Note: the PDK is modified. The flow below ran on IHP SG13G2 with a modified .lib file, in which the cells' delays, pin capacitances and power were randomly rescaled. The results are therefore not those of the original IHP SG13G2. The other PDK files (.lef, .gds, wire RC) are unchanged.

[src/rtl/prog_loader.sv]
`timescale 1ns/1ps
// prog_loader: turns asynchronous front-panel inputs into one-cycle RAM writes and holds the CPU while programming.
// Latency: strobe edge to ram_we_o is SYNC_STAGES+DEBOUNCE_CYCLES+1 cycles; cpu_halt_o follows prog_mode after SYNC_STAGES+1.
// Backpressure: none; a second write needs a debounced release first. Optional PROG_LOADER_AUTO_INC_EN replaces addr_i with an internal pointer.
module prog_loader #(
   parameter int SYNC_STAGES     = 2,
   parameter int DEBOUNCE_CYCLES = 4,
   parameter int ADDR_W          = 4,
   parameter int DATA_W          = 8
) (
   input  logic              clk,
   input  logic              rst_n,
   input  logic              prog_mode_i,
   input  logic [ADDR_W-1:0] addr_i,
   input  logic [DATA_W-1:0] data_i,
   input  logic              wr_strobe_i,
   output logic [ADDR_W-1:0] ram_addr_o,
   output logic [DATA_W-1:0] ram_data_o,
   output logic              ram_we_o,
   output logic              cpu_halt_o,
   output logic              busy_o,
   output logic [4:0]        wr_count_o
);

   localparam int CNT_W = $clog2(DEBOUNCE_CYCLES + 1);
   localparam logic [CNT_W-1:0] CNT_MAX = CNT_W'(DEBOUNCE_CYCLES);

   typedef enum logic [1:0] {IDLE, PRESS, WRITE, RELEASE} state_t;

   state_t           state, state_nxt;
   logic [CNT_W-1:0] cnt, cnt_nxt;

   logic [SYNC_STAGES-1:0] pm_sync;
   logic [SYNC_STAGES-1:0] stb_sync;
   logic [DATA_W-1:0]      data_sync [SYNC_STAGES];
   logic                   pm_s, stb_s, pm_d, pm_rise, capture;

   // Per-bit synchronizers for the control lines and the data bus
   always_ff @(posedge clk or negedge rst_n) begin
      if (!rst_n) begin
         pm_sync  <= '0;
         stb_sync <= '0;
         for (int i = 0; i < SYNC_STAGES; i++) data_sync[i] <= '0;
      end else begin
         pm_sync      <= {pm_sync[SYNC_STAGES-2:0], prog_mode_i};
         stb_sync     <= {stb_sync[SYNC_STAGES-2:0], wr_strobe_i};
         data_sync[0] <= data_i;
         for (int i = 1; i < SYNC_STAGES; i++) data_sync[i] <= data_sync[i-1];
      end
   end

   assign pm_s    = pm_sync[SYNC_STAGES-1];
   assign stb_s   = stb_sync[SYNC_STAGES-1];
   assign pm_rise = pm_s & ~pm_d;
   assign capture = (state == PRESS) && (state_nxt == WRITE);

`ifdef PROG_LOADER_AUTO_INC_EN
   logic [ADDR_W-1:0] ptr;

   // Write pointer: restarts at 0 on every entry into programming mode, advances once per write
   always_ff @(posedge clk or negedge rst_n) begin
      if (!rst_n)              ptr <= '0;
      else if (pm_rise)        ptr <= '0;
      else if (state == WRITE) ptr <= ptr + ADDR_W'(1);
   end

   wire [ADDR_W-1:0] addr_src = ptr;
`else
   logic [ADDR_W-1:0] addr_sync [SYNC_STAGES];

   // Per-bit synchronizer for the address bus
   always_ff @(posedge clk or negedge rst_n) begin
      if (!rst_n) begin
         for (int i = 0; i < SYNC_STAGES; i++) addr_sync[i] <= '0;
      end else begin
         addr_sync[0] <= addr_i;
         for (int i = 1; i < SYNC_STAGES; i++) addr_sync[i] <= addr_sync[i-1];
      end
   end

   wire [ADDR_W-1:0] addr_src = addr_sync[SYNC_STAGES-1];
`endif

   // FSM state and debounce counter registers
   always_ff @(posedge clk or negedge rst_n) begin
      if (!rst_n) begin
         state <= IDLE;
         cnt   <= '0;
      end else begin
         state <= state_nxt;
         cnt   <= cnt_nxt;
      end
   end

   // Next state: debounce press, fire one write, debounce release; losing prog_mode aborts except in WRITE
   always_comb begin
      state_nxt = state;
      cnt_nxt   = cnt;
      case (state)
         IDLE: begin
            if (pm_s && stb_s) begin
               state_nxt = PRESS;
               cnt_nxt   = CNT_W'(1);
            end
         end
         PRESS: begin
            if (!pm_s || !stb_s) begin
               state_nxt = IDLE;
               cnt_nxt   = '0;
            end else if (cnt == CNT_MAX) begin
               state_nxt = WRITE;
               cnt_nxt   = '0;
            end else begin
               cnt_nxt = cnt + CNT_W'(1);
            end
         end
         WRITE: begin
            state_nxt = RELEASE;
            cnt_nxt   = '0;
         end
         RELEASE: begin
            if (!pm_s || cnt == CNT_MAX) begin
               state_nxt = IDLE;
               cnt_nxt   = '0;
            end else if (stb_s) begin
               cnt_nxt = '0;
            end else begin
               cnt_nxt = cnt + CNT_W'(1);
            end
         end
         default: begin
            state_nxt = IDLE;
            cnt_nxt   = '0;
         end
      endcase
   end

   // Decoded outputs: write enable only in WRITE, busy whenever not IDLE
   always_comb begin
      ram_we_o = 1'b0;
      busy_o   = 1'b0;
      if (state == WRITE) ram_we_o = 1'b1;
      if (state != IDLE)  busy_o   = 1'b1;
   end

   // Registered datapath: halt, write capture, and the saturating write counter
   always_ff @(posedge clk or negedge rst_n) begin
      if (!rst_n) begin
         pm_d       <= 1'b0;
         cpu_halt_o <= 1'b0;
         ram_addr_o <= '0;
         ram_data_o <= '0;
         wr_count_o <= '0;
      end else begin
         pm_d       <= pm_s;
         cpu_halt_o <= pm_s | (state != IDLE);
         if (capture) begin
            ram_addr_o <= addr_src;
            ram_data_o <= data_sync[SYNC_STAGES-1];
         end
         if (pm_rise)
            wr_count_o <= '0;
         else if (capture && wr_count_o != 5'd31)
            wr_count_o <= wr_count_o + 5'd1;
      end
   end

endmodule

[config.mk]
export PLATFORM = ihp-sg13g2
export DESIGN_NAME = prog_loader
export DESIGN_NICKNAME = d
export VERILOG_FILES = /design/src/rtl/prog_loader.sv
export SDC_FILE = /design/constraint.sdc
export NUM_CORES = 1
export LEC_CHECK = 0
export BUFFER_PORTS_ARGS = -buffer_cell sg13g2_buf_2
export CAP_MARGIN = 20
export CELL_PAD_IN_SITES_DETAIL_PLACEMENT = 1
export CELL_PAD_IN_SITES_GLOBAL_PLACEMENT = 1
export CORE_UTILIZATION = 45
export CTS_CLUSTER_DIAMETER = 80
export DETAILED_ROUTE_END_ITERATION = 8
export LIB_FILES = /design/modified/sg13g2_stdcell_typ_1p20V_25C.lib
export PLACE_DENSITY_LB_ADDON = 0.1
export SYNTH_ARGS = -nofsm -noshare
export SYNTH_HDL_FRONTEND = slang
export SYNTH_SLANG_ARGS = --single-unit
[constraint.sdc]
create_clock -name clk -period 1.57 [get_ports clk]
set_input_delay 0.0785 -clock clk [delete_from_list [all_inputs] [get_ports clk]]
set_output_delay 0.0785 -clock clk [all_outputs]
set_load 0.1 [all_outputs]
[ihp-sg13g2_excerpts/config.mk]
# Excerpt of ihp-sg13g2/config.mk
# The design's config.mk overrides what is set with ?=.
export DONT_USE_CELLS += \
sg13g2_lgcp_1 \
sg13g2_sighold \
sg13g2_slgcp_1 \
sg13g2_dfrbp_2
export CORE_MARGIN ?= 17.5
export PLACE_DENSITY ?= 0.65
export MIN_ROUTING_LAYER    ?= Metal2
export MAX_ROUTING_LAYER    ?= Metal5
[ihp-sg13g2_excerpts/tech.lef]
# Excerpt of ihp-sg13g2/lef/sg13g2_tech.lef
LAYER Metal2
  TYPE ROUTING ;
  DIRECTION VERTICAL ;
  PITCH 0.48 ;
  WIDTH 0.20 ;
END Metal2
LAYER Metal3
  TYPE ROUTING ;
  DIRECTION HORIZONTAL ;
  PITCH 0.42 ;
  WIDTH 0.20 ;
END Metal3
LAYER Metal4
  TYPE ROUTING ;
  DIRECTION VERTICAL ;
  PITCH 0.48 ;
  WIDTH 0.20 ;
END Metal4
LAYER Metal5
  TYPE ROUTING ;
  DIRECTION HORIZONTAL ;
  PITCH 0.42 ;
  WIDTH 0.20 ;
END Metal5
# Excerpt of ihp-sg13g2/lef/sg13g2_stdcell.lef
SITE CoreSite
  CLASS CORE ;
  SIZE 0.48 BY 3.78 ;
END CoreSite
[ihp-sg13g2_excerpts/setRC.tcl]
# Excerpt of ihp-sg13g2/setRC.tcl
# kohm/um and pF/um, for estimates until the routed wires are extracted.
set_layer_rc -layer Metal2 -resistance 2.53519E-03 -capacitance 1.69121E-04
set_layer_rc -layer Metal3 -resistance 1.54329E-03 -capacitance 1.82832E-04
set_layer_rc -layer Metal4 -resistance 6.31424E-04 -capacitance 1.66454E-04
set_layer_rc -layer Metal5 -resistance 6.84051E-04 -capacitance 8.57431E-05
set_wire_rc -signal -resistance 2.07259E-03 -capacitance 1.73072E-04
set_wire_rc -clock -resistance 2.48603E-03 -capacitance 1.44812E-04
[ihp-sg13g2_excerpts/modified/cells.lib]
/* modified .lib (not the original values) */
/* Excerpt of the modified library that the flow read. Cells: for some kinds of gate, the type with
   the most instances after synthesis (run 1). It also covers part of the worst setup path after
   layout (run 1). Some of that path's arcs have their delay table, with only the index points near
   the path's slews and loads. Of an arc's conditions, only those that set its delay on the path are
   kept. Further tables are examples, with their first few index points only. Other cells,
   attributes and tables are omitted. */
/* /design/modified/sg13g2_stdcell_typ_1p20V_25C.lib (modified) */
library (sg13g2_stdcell_typ_1p20V_25C) {
  delay_model : table_lookup;
  capacitive_load_unit (1,pf);
  leakage_power_unit : "1pW";
  time_unit : "1ns";
  voltage_unit : "1V";
  nom_voltage : 1.2;
  power_lut_template (POWER_7x7ds1) {
    variable_1 : input_transition_time;
    variable_2 : total_output_net_capacitance;
  }
  lu_table_template (TIMING_DELAY_7x7ds1) {
    variable_1 : input_net_transition;
    variable_2 : total_output_net_capacitance;
  }
  power_lut_template (passive_POWER_7x1ds1) {
    variable_1 : input_transition_time;
  }
  cell (sg13g2_a21oi_1) {
    area : 9.072;
    cell_leakage_power : 127.069;
    pin (Y) {
      direction : "output";
      function : "!((A1*A2)+B1)";
      timing () {
        related_pin : "A1";
        timing_sense : negative_unate;
        timing_type : combinational;
        cell_rise (TIMING_DELAY_7x7ds1) {
          index_1 ("0.0186, 0.0966");
          index_2 ("0.001, 0.0234, 0.039");
          values ( \
            "0.0384664, 0.146536, 0.220364", \
            "0.0595712, 0.173153, 0.247328" \
          );
        }
      }
      internal_power () {
        related_pin : "B1";
        rise_power (POWER_7x7ds1) {
          index_1 ("0.0186, 0.0966");
          index_2 ("0.001, 0.0234");
          values ( \
            "0.00233707, 0.00280336", \
            "0.00227512, 0.00254401" \
          );
        }
      }
    }
    pin (A1) {
      direction : "input";
      capacitance : 0.00277281;
    }
    pin (A2) {
      direction : "input";
      capacitance : 0.00280553;
    }
    pin (B1) {
      direction : "input";
      capacitance : 0.00264803;
    }
  }
  cell (sg13g2_and4_1) {
    area : 14.5152;
    cell_leakage_power : 133.68;
    pin (X) {
      direction : "output";
      function : "(A*B*C*D)";
      timing () {
        related_pin : "A";
        timing_sense : positive_unate;
        timing_type : combinational;
        cell_rise (TIMING_DELAY_7x7ds1) {
          index_1 ("0.0186, 0.0966");
          index_2 ("0.001, 0.0234, 0.039");
          values ( \
            "0.127437, 0.220248, 0.271284", \
            "0.161123, 0.254703, 0.305648" \
          );
        }
      }
    }
    pin (A) {
      direction : "input";
      capacitance : 0.00170623;
    }
    pin (B) {
      direction : "input";
      capacitance : 0.00179697;
    }
    pin (C) {
      direction : "input";
      capacitance : 0.00179366;
    }
    pin (D) {
      direction : "input";
      capacitance : 0.00179939;
    }
  }
  cell (sg13g2_buf_2) {
    area : 9.072;
    pin (X) {
      direction : "output";
      function : "A";
      timing () {
        related_pin : "A";
        timing_sense : positive_unate;
        timing_type : combinational;
        cell_rise (TIMING_DELAY_7x7ds1) {
          index_1 ("0.174, 0.3294");
          index_2 ("0.001, 0.0468");
          values ( \
            "0.162472, 0.262792", \
            "0.210853, 0.317009" \
          );
        }
      }
    }
    pin (A) {
      direction : "input";
      capacitance : 0.00199064;
    }
  }
  cell (sg13g2_buf_8) {
    area : 23.5872;
    cell_leakage_power : 782.74;
    pin (X) {
      direction : "output";
      function : "A";
    }
    pin (A) {
      direction : "input";
      capacitance : 0.00650999;
    }
  }
  cell (sg13g2_dfrbpq_1) {
    area : 48.9888;
    cell_leakage_power : 500.306;
    pin (Q) {
      direction : "output";
      function : "IQ";
      timing () {
        related_pin : "CLK";
        timing_sense : non_unate;
        timing_type : rising_edge;
        cell_rise (TIMING_DELAY_7x7ds1) {
          index_1 ("0.0186, 0.0966, 0.174");
          index_2 ("0.001, 0.0234, 0.039, 0.0648");
          values ( \
            "0.192264, 0.272514, 0.325793, 0.414193", \
            "0.238476, 0.319433, 0.372855, 0.460815", \
            "0.270049, 0.350857, 0.404265, 0.492212" \
          );
        }
      }
    }
    pin (CLK) {
      direction : "input";
      capacitance : 0.00191108;
      internal_power () {
        rise_power (passive_POWER_7x1ds1) {
          index_1 ("0.0186, 0.0966, 0.174");
          values ( \
            "0.0119305, 0.0115133, 0.0115419" \
          );
        }
      }
    }
    pin (D) {
      direction : "input";
      capacitance : 0.000979538;
    }
    pin (RESET_B) {
      direction : "input";
      capacitance : 0.0035098;
    }
    ff (IQ,IQN) {
      clear : "RESET_B'";
      clocked_on : "CLK";
      next_state : "D";
    }
  }
  cell (sg13g2_inv_1) {
    area : 5.4432;
    cell_leakage_power : 105.845;
    pin (Y) {
      direction : "output";
      function : "!(A)";
      timing () {
        related_pin : "A";
        timing_sense : negative_unate;
        timing_type : combinational;
        cell_rise (TIMING_DELAY_7x7ds1) {
          index_1 ("0.0186, 0.0966");
          index_2 ("0.001, 0.0234, 0.039");
          values ( \
            "0.0300245, 0.123949, 0.18708", \
            "0.0581568, 0.185973, 0.251619" \
          );
        }
      }
    }
    pin (A) {
      direction : "input";
      capacitance : 0.00252336;
    }
  }
  cell (sg13g2_mux2_1) {
    area : 18.144;
    cell_leakage_power : 416.313;
    pin (X) {
      direction : "output";
      function : "(!S*A0)+(S*A1)";
      timing () {
        related_pin : "S";
        timing_sense : negative_unate;
        timing_type : combinational;
        when : "(A0 * !A1)";
        cell_rise (TIMING_DELAY_7x7ds1) {
          index_1 ("0.0966, 0.174");
          index_2 ("0.001, 0.0234");
          values ( \
            "0.215851, 0.316403", \
            "0.245881, 0.346395" \
          );
        }
      }
      internal_power () {
        related_pin : "S";
        rise_power (POWER_7x7ds1) {
          index_1 ("0.0186, 0.0966, 0.174");
          index_2 ("0.001, 0.0234");
          values ( \
            "0.0130705, 0.0136186", \
            "0.012939, 0.0134593", \
            "0.0128941, 0.0133124" \
          );
        }
      }
    }
    pin (A0) {
      direction : "input";
      capacitance : 0.00197419;
    }
    pin (A1) {
      direction : "input";
      capacitance : 0.00204807;
    }
    pin (S) {
      direction : "input";
      capacitance : 0.00358572;
    }
  }
  cell (sg13g2_nand3_1) {
    area : 9.072;
    cell_leakage_power : 113.34;
    pin (Y) {
      direction : "output";
      function : "!(A*B*C)";
      timing () {
        related_pin : "C";
        timing_sense : negative_unate;
        timing_type : combinational;
        cell_fall (TIMING_DELAY_7x7ds1) {
          index_1 ("0.0186, 0.0966, 0.174");
          index_2 ("0.001, 0.0234");
          values ( \
            "0.0765825, 0.257967", \
            "0.111076, 0.299842", \
            "0.133851, 0.335245" \
          );
        }
      }
    }
    pin (A) {
      direction : "input";
      capacitance : 0.002563;
    }
    pin (B) {
      direction : "input";
      capacitance : 0.00267845;
    }
    pin (C) {
      direction : "input";
      capacitance : 0.00265146;
    }
  }
  cell (sg13g2_nor2_1) {
    area : 7.2576;
    cell_leakage_power : 90.3866;
    pin (Y) {
      direction : "output";
      function : "!(A+B)";
    }
    pin (A) {
      direction : "input";
      capacitance : 0.00279743;
    }
    pin (B) {
      direction : "input";
      capacitance : 0.00268554;
    }
  }
  cell (sg13g2_nor4_2) {
    area : 21.7728;
    pin (Y) {
      direction : "output";
      function : "!(A+B+C+D)";
      timing () {
        related_pin : "C";
        timing_sense : negative_unate;
        timing_type : combinational;
        cell_rise (TIMING_DELAY_7x7ds1) {
          index_1 ("0.0186, 0.0966, 0.174");
          index_2 ("0.001, 0.0468");
          values ( \
            "0.0841704, 0.337186", \
            "0.105952, 0.361219", \
            "0.120594, 0.383564" \
          );
        }
      }
    }
    pin (A) {
      direction : "input";
      capacitance : 0.00529817;
    }
    pin (B) {
      direction : "input";
      capacitance : 0.00525979;
    }
    pin (C) {
      direction : "input";
      capacitance : 0.0052183;
    }
    pin (D) {
      direction : "input";
      capacitance : 0.00509125;
    }
  }
  cell (sg13g2_o21ai_1) {
    area : 9.072;
    cell_leakage_power : 148.169;
    pin (Y) {
      direction : "output";
      function : "!((A1+A2)*B1)";
      timing () {
        related_pin : "A1";
        timing_sense : negative_unate;
        timing_type : combinational;
        cell_rise (TIMING_DELAY_7x7ds1) {
          index_1 ("0.0186, 0.0966, 0.174");
          index_2 ("0.001, 0.0234, 0.039");
          values ( \
            "0.0962518, 0.322023, 0.476617", \
            "0.137302, 0.368686, 0.523688", \
            "0.163993, 0.408622, 0.564191" \
          );
        }
      }
    }
    pin (A1) {
      direction : "input";
      capacitance : 0.0030344;
    }
    pin (A2) {
      direction : "input";
      capacitance : 0.00300654;
    }
    pin (B1) {
      direction : "input";
      capacitance : 0.00288867;
    }
  }
  cell (sg13g2_or2_1) {
    area : 9.072;
    cell_leakage_power : 106.852;
    pin (X) {
      direction : "output";
      function : "(A+B)";
      timing () {
        related_pin : "A";
        timing_sense : positive_unate;
        timing_type : combinational;
        cell_rise (TIMING_DELAY_7x7ds1) {
          index_1 ("0.0186, 0.0966");
          index_2 ("0.001, 0.0234, 0.039");
          values ( \
            "0.059185, 0.128458, 0.174063", \
            "0.0982069, 0.168029, 0.21369" \
          );
        }
      }
    }
    pin (A) {
      direction : "input";
      capacitance : 0.00241938;
    }
    pin (B) {
      direction : "input";
      capacitance : 0.00225118;
    }
  }
  cell (sg13g2_xnor2_1) {
    area : 14.5152;
    cell_leakage_power : 331.104;
    pin (Y) {
      direction : "output";
      function : "!(A^B)";
      timing () {
        related_pin : "A";
        timing_sense : non_unate;
        timing_type : combinational;
        cell_rise (TIMING_DELAY_7x7ds1) {
          index_1 ("0.0186, 0.0966, 0.174");
          index_2 ("0.001, 0.0234");
          values ( \
            "0.0484125, 0.165909", \
            "0.0729246, 0.194539", \
            "0.088152, 0.219267" \
          );
        }
      }
    }
    pin (A) {
      direction : "input";
      capacitance : 0.00545314;
    }
    pin (B) {
      direction : "input";
      capacitance : 0.00493566;
    }
  }
}
Results with the modified .lib:
# [Use of the excerpt's cells after synthesis (run 1)]
[synth_cell_usage] cell_type="dfrbpq_1" count=52 area_um2=2547.4
[synth_cell_usage] cell_type="mux2_1" count=13 area_um2=235.9
[synth_cell_usage] cell_type="inv_1" count=8 area_um2=43.5
[synth_cell_usage] cell_type="a21oi_1" count=7 area_um2=63.5
[synth_cell_usage] cell_type="nand3_1" count=6 area_um2=54.4
[synth_cell_usage] cell_type="o21ai_1" count=4 area_um2=36.3
[synth_cell_usage] cell_type="nor2_1" count=4 area_um2=29.0
[synth_cell_usage] cell_type="buf_8" count=2 area_um2=47.2
[synth_cell_usage] cell_type="and4_1" count=2 area_um2=29.0
[synth_cell_usage] cell_type="nor4_2" count=1 area_um2=21.8
[synth_cell_usage] cell_type="xnor2_1" count=1 area_um2=14.5
[synth_cell_usage] cell_type="buf_2" count=1 area_um2=9.1
[synth_cell_usage] cell_type="or2_1" count=1 area_um2=9.1
[synth_cell_usage] cell_type="other types (13)" count=23 area_um2=234.0
[synth_cell_usage] cell_type="all cells" count=125 area_um2=3374.7

# [Cell delays on the worst setup path of the routed design (run 1)]
# Extracted parasitics: loads include the wires, and delays are computed at the effective capacitance, not at the whole load.
[layout_path_start] kind="register to register" launch_clock_arrival_ns=0.3156
[layout_arcs] cell_type="dfrbpq_1" arc="CLK -> Q" edges="rise -> rise" input_wire_delay_ns=0.0000 input_transition_ns=0.0602 load_cap_pF=0.0243 arc_delay_ns=0.3005
[layout_arcs] cell_type="nand3_1" arc="C -> Y" edges="rise -> fall" input_wire_delay_ns=0.0003 input_transition_ns=0.1286 load_cap_pF=0.0096 arc_delay_ns=0.1945
[layout_arcs] cell_type="nor4_2" arc="C -> Y" edges="fall -> rise" input_wire_delay_ns=0.0001 input_transition_ns=0.1420 load_cap_pF=0.0198 arc_delay_ns=0.2209
[layout_arcs] cell_type="buf_2" arc="A -> X" edges="rise -> rise" input_wire_delay_ns=0.0003 input_transition_ns=0.2084 load_cap_pF=0.0223 arc_delay_ns=0.2204
[layout_arcs] cell_type="nand3_1" arc="C -> Y" edges="rise -> fall" input_wire_delay_ns=0.0002 input_transition_ns=0.0835 load_cap_pF=0.0041 arc_delay_ns=0.1311
[layout_arcs] cell_type="mux2_1" arc="S -> X" edges="fall -> rise" input_wire_delay_ns=0.0000 input_transition_ns=0.1027 load_cap_pF=0.0014 arc_delay_ns=0.2199
[layout_path_end] arrival_ns=1.6039 required_time_ns=1.7449 slack_ns=0.1411

Results with the modified .lib:
==> flow_summary.ini, run 1 <==
[status]
status = finished clean

[floorplanning]
io_pins = 36
fp.coreArea_um2 = 7150
rows = 22
die-area_um2 = 14800
die_y_um = 122
start_util_pct = 47.2
nWellTaps = 0
die_w_um = 122

[sta]
period_share_pct = 91.0
rsz0062_at_grt = false
setup_violations = 0
fin_crit_ps = 1430
tightestPinTransition_ps = 302
drv_fanout = 0
drv_slew = 0
relSlewSlack_pct = 87.9
hold_violations = 0
clock.fmax_mhz = 700
skew_ps = 5.72
fin_setup_tns_ps = 0

[clock_tree]
path_clk_slew_ps = 60
clk_path_buf_depth = 2
cts_num_sinks = 52
cts_tree = done
cts_root_buf = buf_4
insertion_delay_ps = 320
cts_htree_levels = 3
cts_made_buffers = 9

[grt]
track_usage_pct = 5.27
antenna_found_initial = 0
grt_max_degree = 9
globalRouteOverflowTotal = 0
grt_pass1_wl_mm = 8.30
grt_pass1_vias = 1307

[yosys]
synth_xor_area_share_pct = 0.860
yosys_warnings = 1
synth-simple-area-share_pct = 8.98
synth_comb_area_leader = simple AND/OR/NAND/NOR gates
muxShareOfSynthArea_pct = 6.99
yosysUniqueCellTypes = 26
synth_nets = 141
ys_ff_latch = 52
syn_inst = 125
ys_seq_area_share_pct = 75.5
syn_area_per_cell_um2 = 27.0
synth_compound_area_share_pct = 4.52
netlist_area_um2 = 3370

[layout]
fillers = 418
nets = 213
drive_gt1_share_pct = 26.1
area_growth_pct = 22.8
diodes = 0

[power]
peakVddDrop_mv = 3.65
internal-power_mw = 2.46
p_comb_share_pct = 4.5
p_sw_share_pct = 10.4
p_clk_share_pct = 24.4
p_seq_share_pct = 71.1
total_power_mw = 2.75
p_per_area_nw_per_um2 = 663
p_sw_uw = 287
leakagePower_nw = 225

[detailed_routing]
wl_mm = 5.18
drcViolationCount = 0
via_per_inst = 5.92
routedWlPerCell_um = 26.0
route.metal3.wl_mm = 2.27
vias = 1178
metal4_length_um = 57
routedLengthmetal2_mm = 2.85
first_pass_iters = 4
drtIter0Drc = 62
antenna_left = 0
top_layer = Metal5

[critical_path]
worst_r2r_path_depth = 5
startpoint_type = flip-flop
reg2reg_from = stb_sync[1]$_DFF_PN0_
crit_type = reg -> reg
critPathLaunch = stb_sync[1]$_DFF_PN0_
end_kind = flip-flop
cp_data_arrival_time_ps = 1600
r2r_slack_ps = 140
crit_path_max_fanout = 6
r2r_end = wr_count_o[2]$_DFFE_PN0P_
required_ps = 1740

[flow_run]
drv_cap = 0

[place]
dpl.hpwl_mm = 3.55
io_buffers = 35
gp_congestion = 0.492

[worst_hold_path]
hold_path.class = in -> async
-- sequential cells by signal, indices dropped and copies added, names as in the netlist --
register / flops
cnt: 3
addr_src: 4
addr_sync: 4
ram_addr_o: 4
state: 2
ram_data_o: 8
data_sync: 16
cpu_halt_o: 1
pm_d: 1
wr_count_o: 5
stb_sync: 2
pm_sync: 2
-- how the worst max path moves through the flow --
stage                                      to  slack (ps)  depth (start not counted)
floorplan           wr_count_o[1]$_DFFE_PN0P_         250                          4
global placement    ram_data_o[1]$_DFFE_PN0P_         170                          4
detailed placement  ram_data_o[1]$_DFFE_PN0P_         110                          4
CTS                 ram_data_o[1]$_DFFE_PN0P_         100                          4
global route        wr_count_o[2]$_DFFE_PN0P_          30                          5
finish              wr_count_o[2]$_DFFE_PN0P_         140                          5
-- timing repair --
item	CTS	global route
hold endpoints to repair	14	0
setup endpoints to repair	0	7
hold buffers	14	0
resized for setup	0	2
setup buffers	0	2
-- critical path, cell delays in order, from the launching register on --
cell and delay, ps:
dfrbpq_1 300, nand3_1 190, nor4_2 220, buf_2 220, nand3_1 130, mux2_1 220
-- cells in the final DEF, fill, tap and decap left out, types with 2 or more instances in the layout --
cell type / count
inv_1: 8
dlygate4sd3_1: 14
a221oi_1: 2
o21ai_1: 4
nor2_1: 4
a21oi_1: 7
buf_1: 13
nand2_1: 4
nand4_1: 3
dfrbpq_1: 52
and4_1: 2
mux2_1: 13
nor2b_1: 2
buf_4: 9
nand3_1: 6
buf_2: 42
nand2b_1: 4
-- Yosys cell counts --
master	number	area [um^2]
nand3_1	6	54.4
buf_2	1	9.07
xnor2_1	1	14.5
dfrbpq_1	52	2550
nand2b_1	4	36.3
buf_1	1	7.26
buf_8	2	47.2
xor2_1	1	14.5
mux2_1	13	236
a21o_1	1	12.7
nor4_2	1	21.8
a21oi_1	7	63.5
nand2_1	4	29.0
nand4_1	3	32.7
and2_1	1	9.07
nor3_1	1	9.07
nor2_1	4	29.0
o21ai_1	4	36.3
or2_1	1	9.07
and4_1	2	29.0
and3_1	1	12.7
a22oi_1	1	10.8
inv_1	8	43.5
nor2b_1	2	18.1
a221oi_1	2	29.0
nand3b_1	1	12.7
-- power groups by stage --
| stage | sequential (mW) | clock [mW] | combinational [mW] |
|---|---|---|---|
| finish | 1.96 | 0.671 | 0.123 |
| global route | 1.95 | 0.740 | 0.132 |
| CTS | 1.95 | 0.696 | 0.123 |
| detailed placement | 1.99 | 0 | 0.0883 |
| global placement | 1.98 | 0 | 0.0852 |
| floorplan | 1.99 | 0 | 0.0348 |
-- layout make-up --
type                    count  area, um^2  share of cell area, %
multi-input cells          61         720                   17.4
repair buffers             65         668                   16.1
flip-flops and latches     52        2550                   61.4
clock buffers              13         167                   4.03
inverters                   8        43.5                   1.05
-- routing by layer --
metal / GRT usage [%] / vias to the layer above
Metal2: 13.2 / 540
Metal1: - / 621
Metal5: 0 / -
Metal4: 0.129 / 2
Metal3: 8.30 / 15
-- cells by family after synthesis --
logic type	count (synthesis)
flops	52
compound gates	15
simple gates	31
buf+inv	12
xor+xnor	2
mux	13
-- through the flow --
step | std cells | util (%) | hold WS [ps] | setup slack, ps | cell area (um^2)
floorplan | 125 | - | 118 | 251 | 3370
global placement | 170 | 52.2 | 199 | 171 | 3730
detailed placement | 170 | 52.2 | 200 | 115 | 3730
CTS | 197 | 57.8 | 38.8 | 98.5 | 4130
global route | 199 | 58.0 | 24.4 | 29.1 | 4150
finish | 199 | 58.0 | 44.7 | 141 | 4150
Note: power is estimated with default switching activity, not from simulation.
==> inputs of run 2 (changes only) <==
CELL_PAD_IN_SITES_DETAIL_PLACEMENT = not set   (was 1)
CELL_PAD_IN_SITES_GLOBAL_PLACEMENT = not set   (was 1)
CORE_UTILIZATION = 50   (was 45)
PLACE_DENSITY_LB_ADDON = 0.25   (was 0.1)
Results with the modified .lib:
==> run 2 against run 1 <==
Count of clock-buffer cells in the layout stayed put. Clock skew grew 0.98 ps. Cell area shrank 0.44%. Non-clock buffer count down 2. Register-to-register slack worse by 30 ps. Worst setup slack worse by 34 ps. Critical path depth down 1. Global-route usage about the same. Clock power shrank 1%. Die area fell by 7.2%. Critical endpoint is now ram_data_o[0]$_DFFE_PN0P_. Largest cell class unchanged. Highest routed layer unchanged.
==> flow_summary.ini, run 2 (synthesis gave the netlist of run 1 again) <==
[clock_tree]
path_clk_slew_ps = 60
insertion_delay_ps = 320
cts_htree_levels = 3
cts_made_buffers = 9
clk_path_buf_depth = 2
cts_tree = done
cts_num_sinks = 52
post-cts-setup-buffers = 0
cts_root_buf = buf_4

[layout]
final_cell_mix = 52 x dfrbpq_1, 40 x buf_2, 14 x dlygate4sd3_1
reg.largest.list = data_sync: 16 flops, ram_data_o: 8 flops, wr_count_o: 5 flops
fillers = 293
nets = 211
fin_util_pct = 63.7
multi_input_area_um2 = 720
area_growth_pct = 22.3
final_common_cell = dfrbpq_1
instances_no_fill = 197
diodes = 0
regArea_um2 = 2550
finalInstanceArea_um2 = 4130
largest_reg_flops = 16
drive_gt1_share_pct = 25.4
regMostFlops = data_sync

[sta]
period_share_pct = 93.2
relSlewSlack_pct = 88.0
tightestPinTransition_ps = 302
rsz0062_at_grt = false
hold_slack_ps = 44.2
hold_violations = 0
setup_violations = 0
drv_fanout = 0
fin_crit_ps = 1460
fin_setup_tns_ps = 0
clock.fmax_mhz = 684
drv_slew = 0
fin_ws_ps = 107
skew_ps = 6.70

[place]
gp_congestion = 0.516
dpl.hpwl_mm = 3.59
dp.cells = 170
pre_cts_ws_ps = 143
postPlaceCellArea_um2 = 3730
io_buffers = 35

[detailed_routing]
routedWlPerCell_um = 24.6
drcViolationCount = 0
via_per_inst = 5.83
first_pass_iters = 6
wl_mm = 4.84
drtIter0Drc = 63
antenna_left = 0
vias = 1149

[critical_path]
cp_num_buf_inv = 1
end_kind = flip-flop
crit_slowest_cell = mux2_1
r2r_end = ram_data_o[0]$_DFFE_PN0P_
crit_type = reg -> reg
startpoint_type = flip-flop
required_ps = 1740
max_stage_delay_ps = 320
cp_cell_sequence = nand2b_1 -> nor4_2 -> buf_1 -> mux2_1
crit_path_max_fanout = 8
cp_top_family = simple AND/OR/NAND/NOR gates
r2r_slack_ps = 110
worst_r2r_path_depth = 4
cp_data_arrival_time_ps = 1630
reg2reg_from = cnt[2]$_DFFE_PN0P_

[grt]
antenna_found_initial = 0
grt_max_degree = 9
globalRouteOverflowTotal = 0
track_usage_pct = 5.29
grt_pass1_wl_mm = 7.83
grt_pass1_vias = 1243

[flow_run]
drv_cap = 0

[power]
leakagePower_nw = 202
peakVddDrop_mv = 2.70
total_power_mw = 2.74
p_per_area_nw_per_um2 = 664

[floorplanning]
start_util_pct = 52.1
die-area_um2 = 13700
die_y_um = 117
nWellTaps = 0
die_w_um = 117
fp.coreArea_um2 = 6480
io_pins = 36
rows = 21

[worst_hold_path]
hold_path.class = in -> async

[status]
status = finished clean
-- run 2: changes by cell type in the layout (fill, tap and decap cells not counted), sizes merged --
cell and delta:
buf -2
-- run 2: worst max-delay path by stage --
stage                                    from  slack, ps  cells after the start                         to
floorplan           wr_count_o[1]$_DFFE_PN0P_        250                      4  wr_count_o[1]$_DFFE_PN0P_
global placement           cnt[1]$_DFFE_PN0P_        250                      4  ram_data_o[1]$_DFFE_PN0P_
detailed placement         cnt[1]$_DFFE_PN0P_        140                      4  ram_data_o[0]$_DFFE_PN0P_
CTS                        cnt[1]$_DFFE_PN0P_        130                      4  ram_data_o[0]$_DFFE_PN0P_
global route             pm_sync[1]$_DFF_PN0_          8                      4  ram_data_o[0]$_DFFE_PN0P_
finish                     cnt[2]$_DFFE_PN0P_        110                      4  ram_data_o[0]$_DFFE_PN0P_
-- run 2: where the power goes --
part | internal (mW) | switching [mW] | total, mW
Clock | 0.445 | 0.217 | 0.662
Combinational | 0.0743 | 0.0470 | 0.121
Sequential | 1.94 | 0.0121 | 1.96
-- run 2: layout make-up --
class,instances,area share [%]
clock buffers,13,4.04
repair buffers,63,15.7
flip-flops and latches,52,61.7
multi-input cells,61,17.5
inverters,8,1.05
-- run 2: worst reg2reg max path, stage delays in order (launching register included) --
cell      delay (ps)
dfrbpq_1         290
nand2b_1         210
nor4_2           190
buf_1            310
mux2_1           320
-- run 2: what timing repair did --
item	4_1_cts	5_1_grt
gates resized for setup	0	0
endpoints found under the setup margin	0	0
hold endpoints to repair	14	0
hold buffers	14	0
-- run 2: layer usage --
layer / wire [um] / vias up / track usage [%]
Metal5: 3 / - / 0
Metal4: 141 / 2 / 0.174
Metal3: 2010 / 34 / 7.36
Metal2: 2690 / 496 / 14.6
Metal1: - / 617 / -
==> inputs of run 3 (changes only) <==
CTS_CLUSTER_DIAMETER = not set   (was 80)
CTS_CLUSTER_SIZE = 5   (was not set)
PLACE_DENSITY = 0.81   (was not set)
PLACE_DENSITY_LB_ADDON = not set   (was 0.25)
Results with the modified .lib:
==> run 3 against run 2 <==
Non-clock buffer count decreased by 1. Register-to-register slack improved by 30 ps. Critical endpoint is now wr_count_o[2]$_DFFE_PN0P_. Highest routed layer is now Metal4. Sequential power about the same. Core utilization decreased by 0.11 points. Die area unchanged. Critical path type unchanged. Sequential share of layout area increased by 0.11 points.
==> flow_summary.ini, run 3 (synthesis gave the netlist of run 1 again) <==
[critical_path]
r2r_end = wr_count_o[2]$_DFFE_PN0P_
crit_type = reg -> reg
critPathLaunch = cnt[1]$_DFFE_PN0P_
r2r_slack_ps = 130
startpoint_type = flip-flop
cp_data_arrival_time_ps = 1610
crit_path_max_fanout = 5
worst_r2r_path_depth = 5
crit_end = wr_count_o[2]$_DFFE_PN0P_
end_kind = flip-flop
reg2reg_from = cnt[1]$_DFFE_PN0P_
required_ps = 1740

[floorplanning]
die_y_um = 117
die-area_um2 = 13700
io_pins = 36
start_util_pct = 52.1
fp.coreArea_um2 = 6480
die_w_um = 117
nWellTaps = 0
rows = 21

[grt]
globalRouteOverflowTotal = 0
grt_max_degree = 9
track_usage_pct = 5.30
antenna_found_initial = 0
grt_pass1_vias = 1153
grt_pass1_wl_mm = 7.86

[layout]
diodes = 0
fin_util_pct = 63.6
nets = 210
reg.largest.list = data_sync: 16 flops, ram_data_o: 8 flops, wr_count_o: 5 flops
drive_gt1_share_pct = 25.5
final_cell_mix = 52 x dfrbpq_1, 40 x buf_2, 14 x dlygate4sd3_1
final_common_cell = dfrbpq_1
area_growth_pct = 22.1
largest_reg_flops = 16
regMostFlops = data_sync

[clock_tree]
cts_resized = 0
cts_made_buffers = 9
cts_hold_buf = 14
post-cts-setup-buffers = 0
insertion_delay_ps = 310
cts_htree_levels = 3
cts_tree = done
cts_num_sinks = 52
path_clk_slew_ps = 60
cts_root_buf = buf_4
clk_path_buf_depth = 2

[detailed_routing]
metal4_length_um = 224
via_per_inst = 5.94
vias = 1164
wl_mm = 4.93
routedWlPerCell_um = 25.2
route.metal3.wl_mm = 1.84
routedLengthmetal2_mm = 2.87
drcViolationCount = 0
antenna_left = 0
drtIter0Drc = 78
first_pass_iters = 4

[sta]
drv_fanout = 0
hold_slack_ps = 242
fin_setup_tns_ps = 0
skew_ps = 4.16
tightestPinTransition_ps = 303
period_share_pct = 91.5
fin_crit_ps = 1440
hold_violations = 0
rsz0062_at_grt = false
setup_violations = 0
clock.fmax_mhz = 696
relSlewSlack_pct = 87.9
drv_slew = 0

[power]
peakVddDrop_mv = 3.23
leakagePower_nw = 201
p_per_area_nw_per_um2 = 663
total_power_mw = 2.73

[status]
status = finished clean

[flow_run]
drv_cap = 0

[place]
gp_congestion = 0.491
dpl.hpwl_mm = 3.72
io_buffers = 35

[worst_hold_path]
hold_path.class = reg -> reg
==> run 3: cell types whose count changed in the layout (fill, tap and decap cells not counted) <==
cell	previous run	this run
buf_1	13	12
==> run 3: cell type report <==
cell class	count	area, um^2
sequential	52	2550
fill	299	2360
multi-input combinational	61	720
timing repair buffer	62	642
clock buffer	13	167
inverter	8	43.5
==> run 3: routing by layer <==
metal   global-route usage, %  vias up  share of wire, %
Metal1                      -      615                 -
Metal2                   15.7      501                58
Metal3                   6.68       48                37
Metal4                      0        0               4.5
Metal5                      0        -                 0
==> run 3: per-stage QoR <==
step	setup WS, ps	area [um^2]	std cells
after floorplan	251	3370	125
after global placement	276	3720	169
after detailed placement	166	3720	169
after CTS	142	4120	196
after global routing	9.61	4120	196
final	134	4120	196
==> run 3: how the worst min path moves through the flow <==
stage	from	endpoint	slack [ps]	cells after the start
after floorplan	addr_i[0]	addr_sync[4]$_DFF_PN0_	120	0
after global placement	data_i[7]	data_sync[15]$_DFF_PN0_	200	1
after detailed placement	data_i[6]	data_sync[14]$_DFF_PN0_	200	1
after global routing	data_sync[9]$_DFF_PN0_	data_sync[1]$_DFF_PN0_	250	0
final	stb_sync[0]$_DFF_PN0_	stb_sync[1]$_DFF_PN0_	240	0
after CTS	data_sync[9]$_DFF_PN0_	data_sync[1]$_DFF_PN0_	250	0
==> run 3: power breakdown <==
| part | switching [mW] | internal (mW) |
|---|---|---|
| clock | 0.208 | 0.445 |
| sequential | 0.0125 | 1.95 |
| combinational | 0.0470 | 0.0732 |
==> run 3: worst max-delay path, stage by stage, from the launching register on <==
cell and delay, ps:
dfrbpq_1 270, nand2b_1 240, nor4_2 200, buf_1 210, nand3_1 150, mux2_1 220
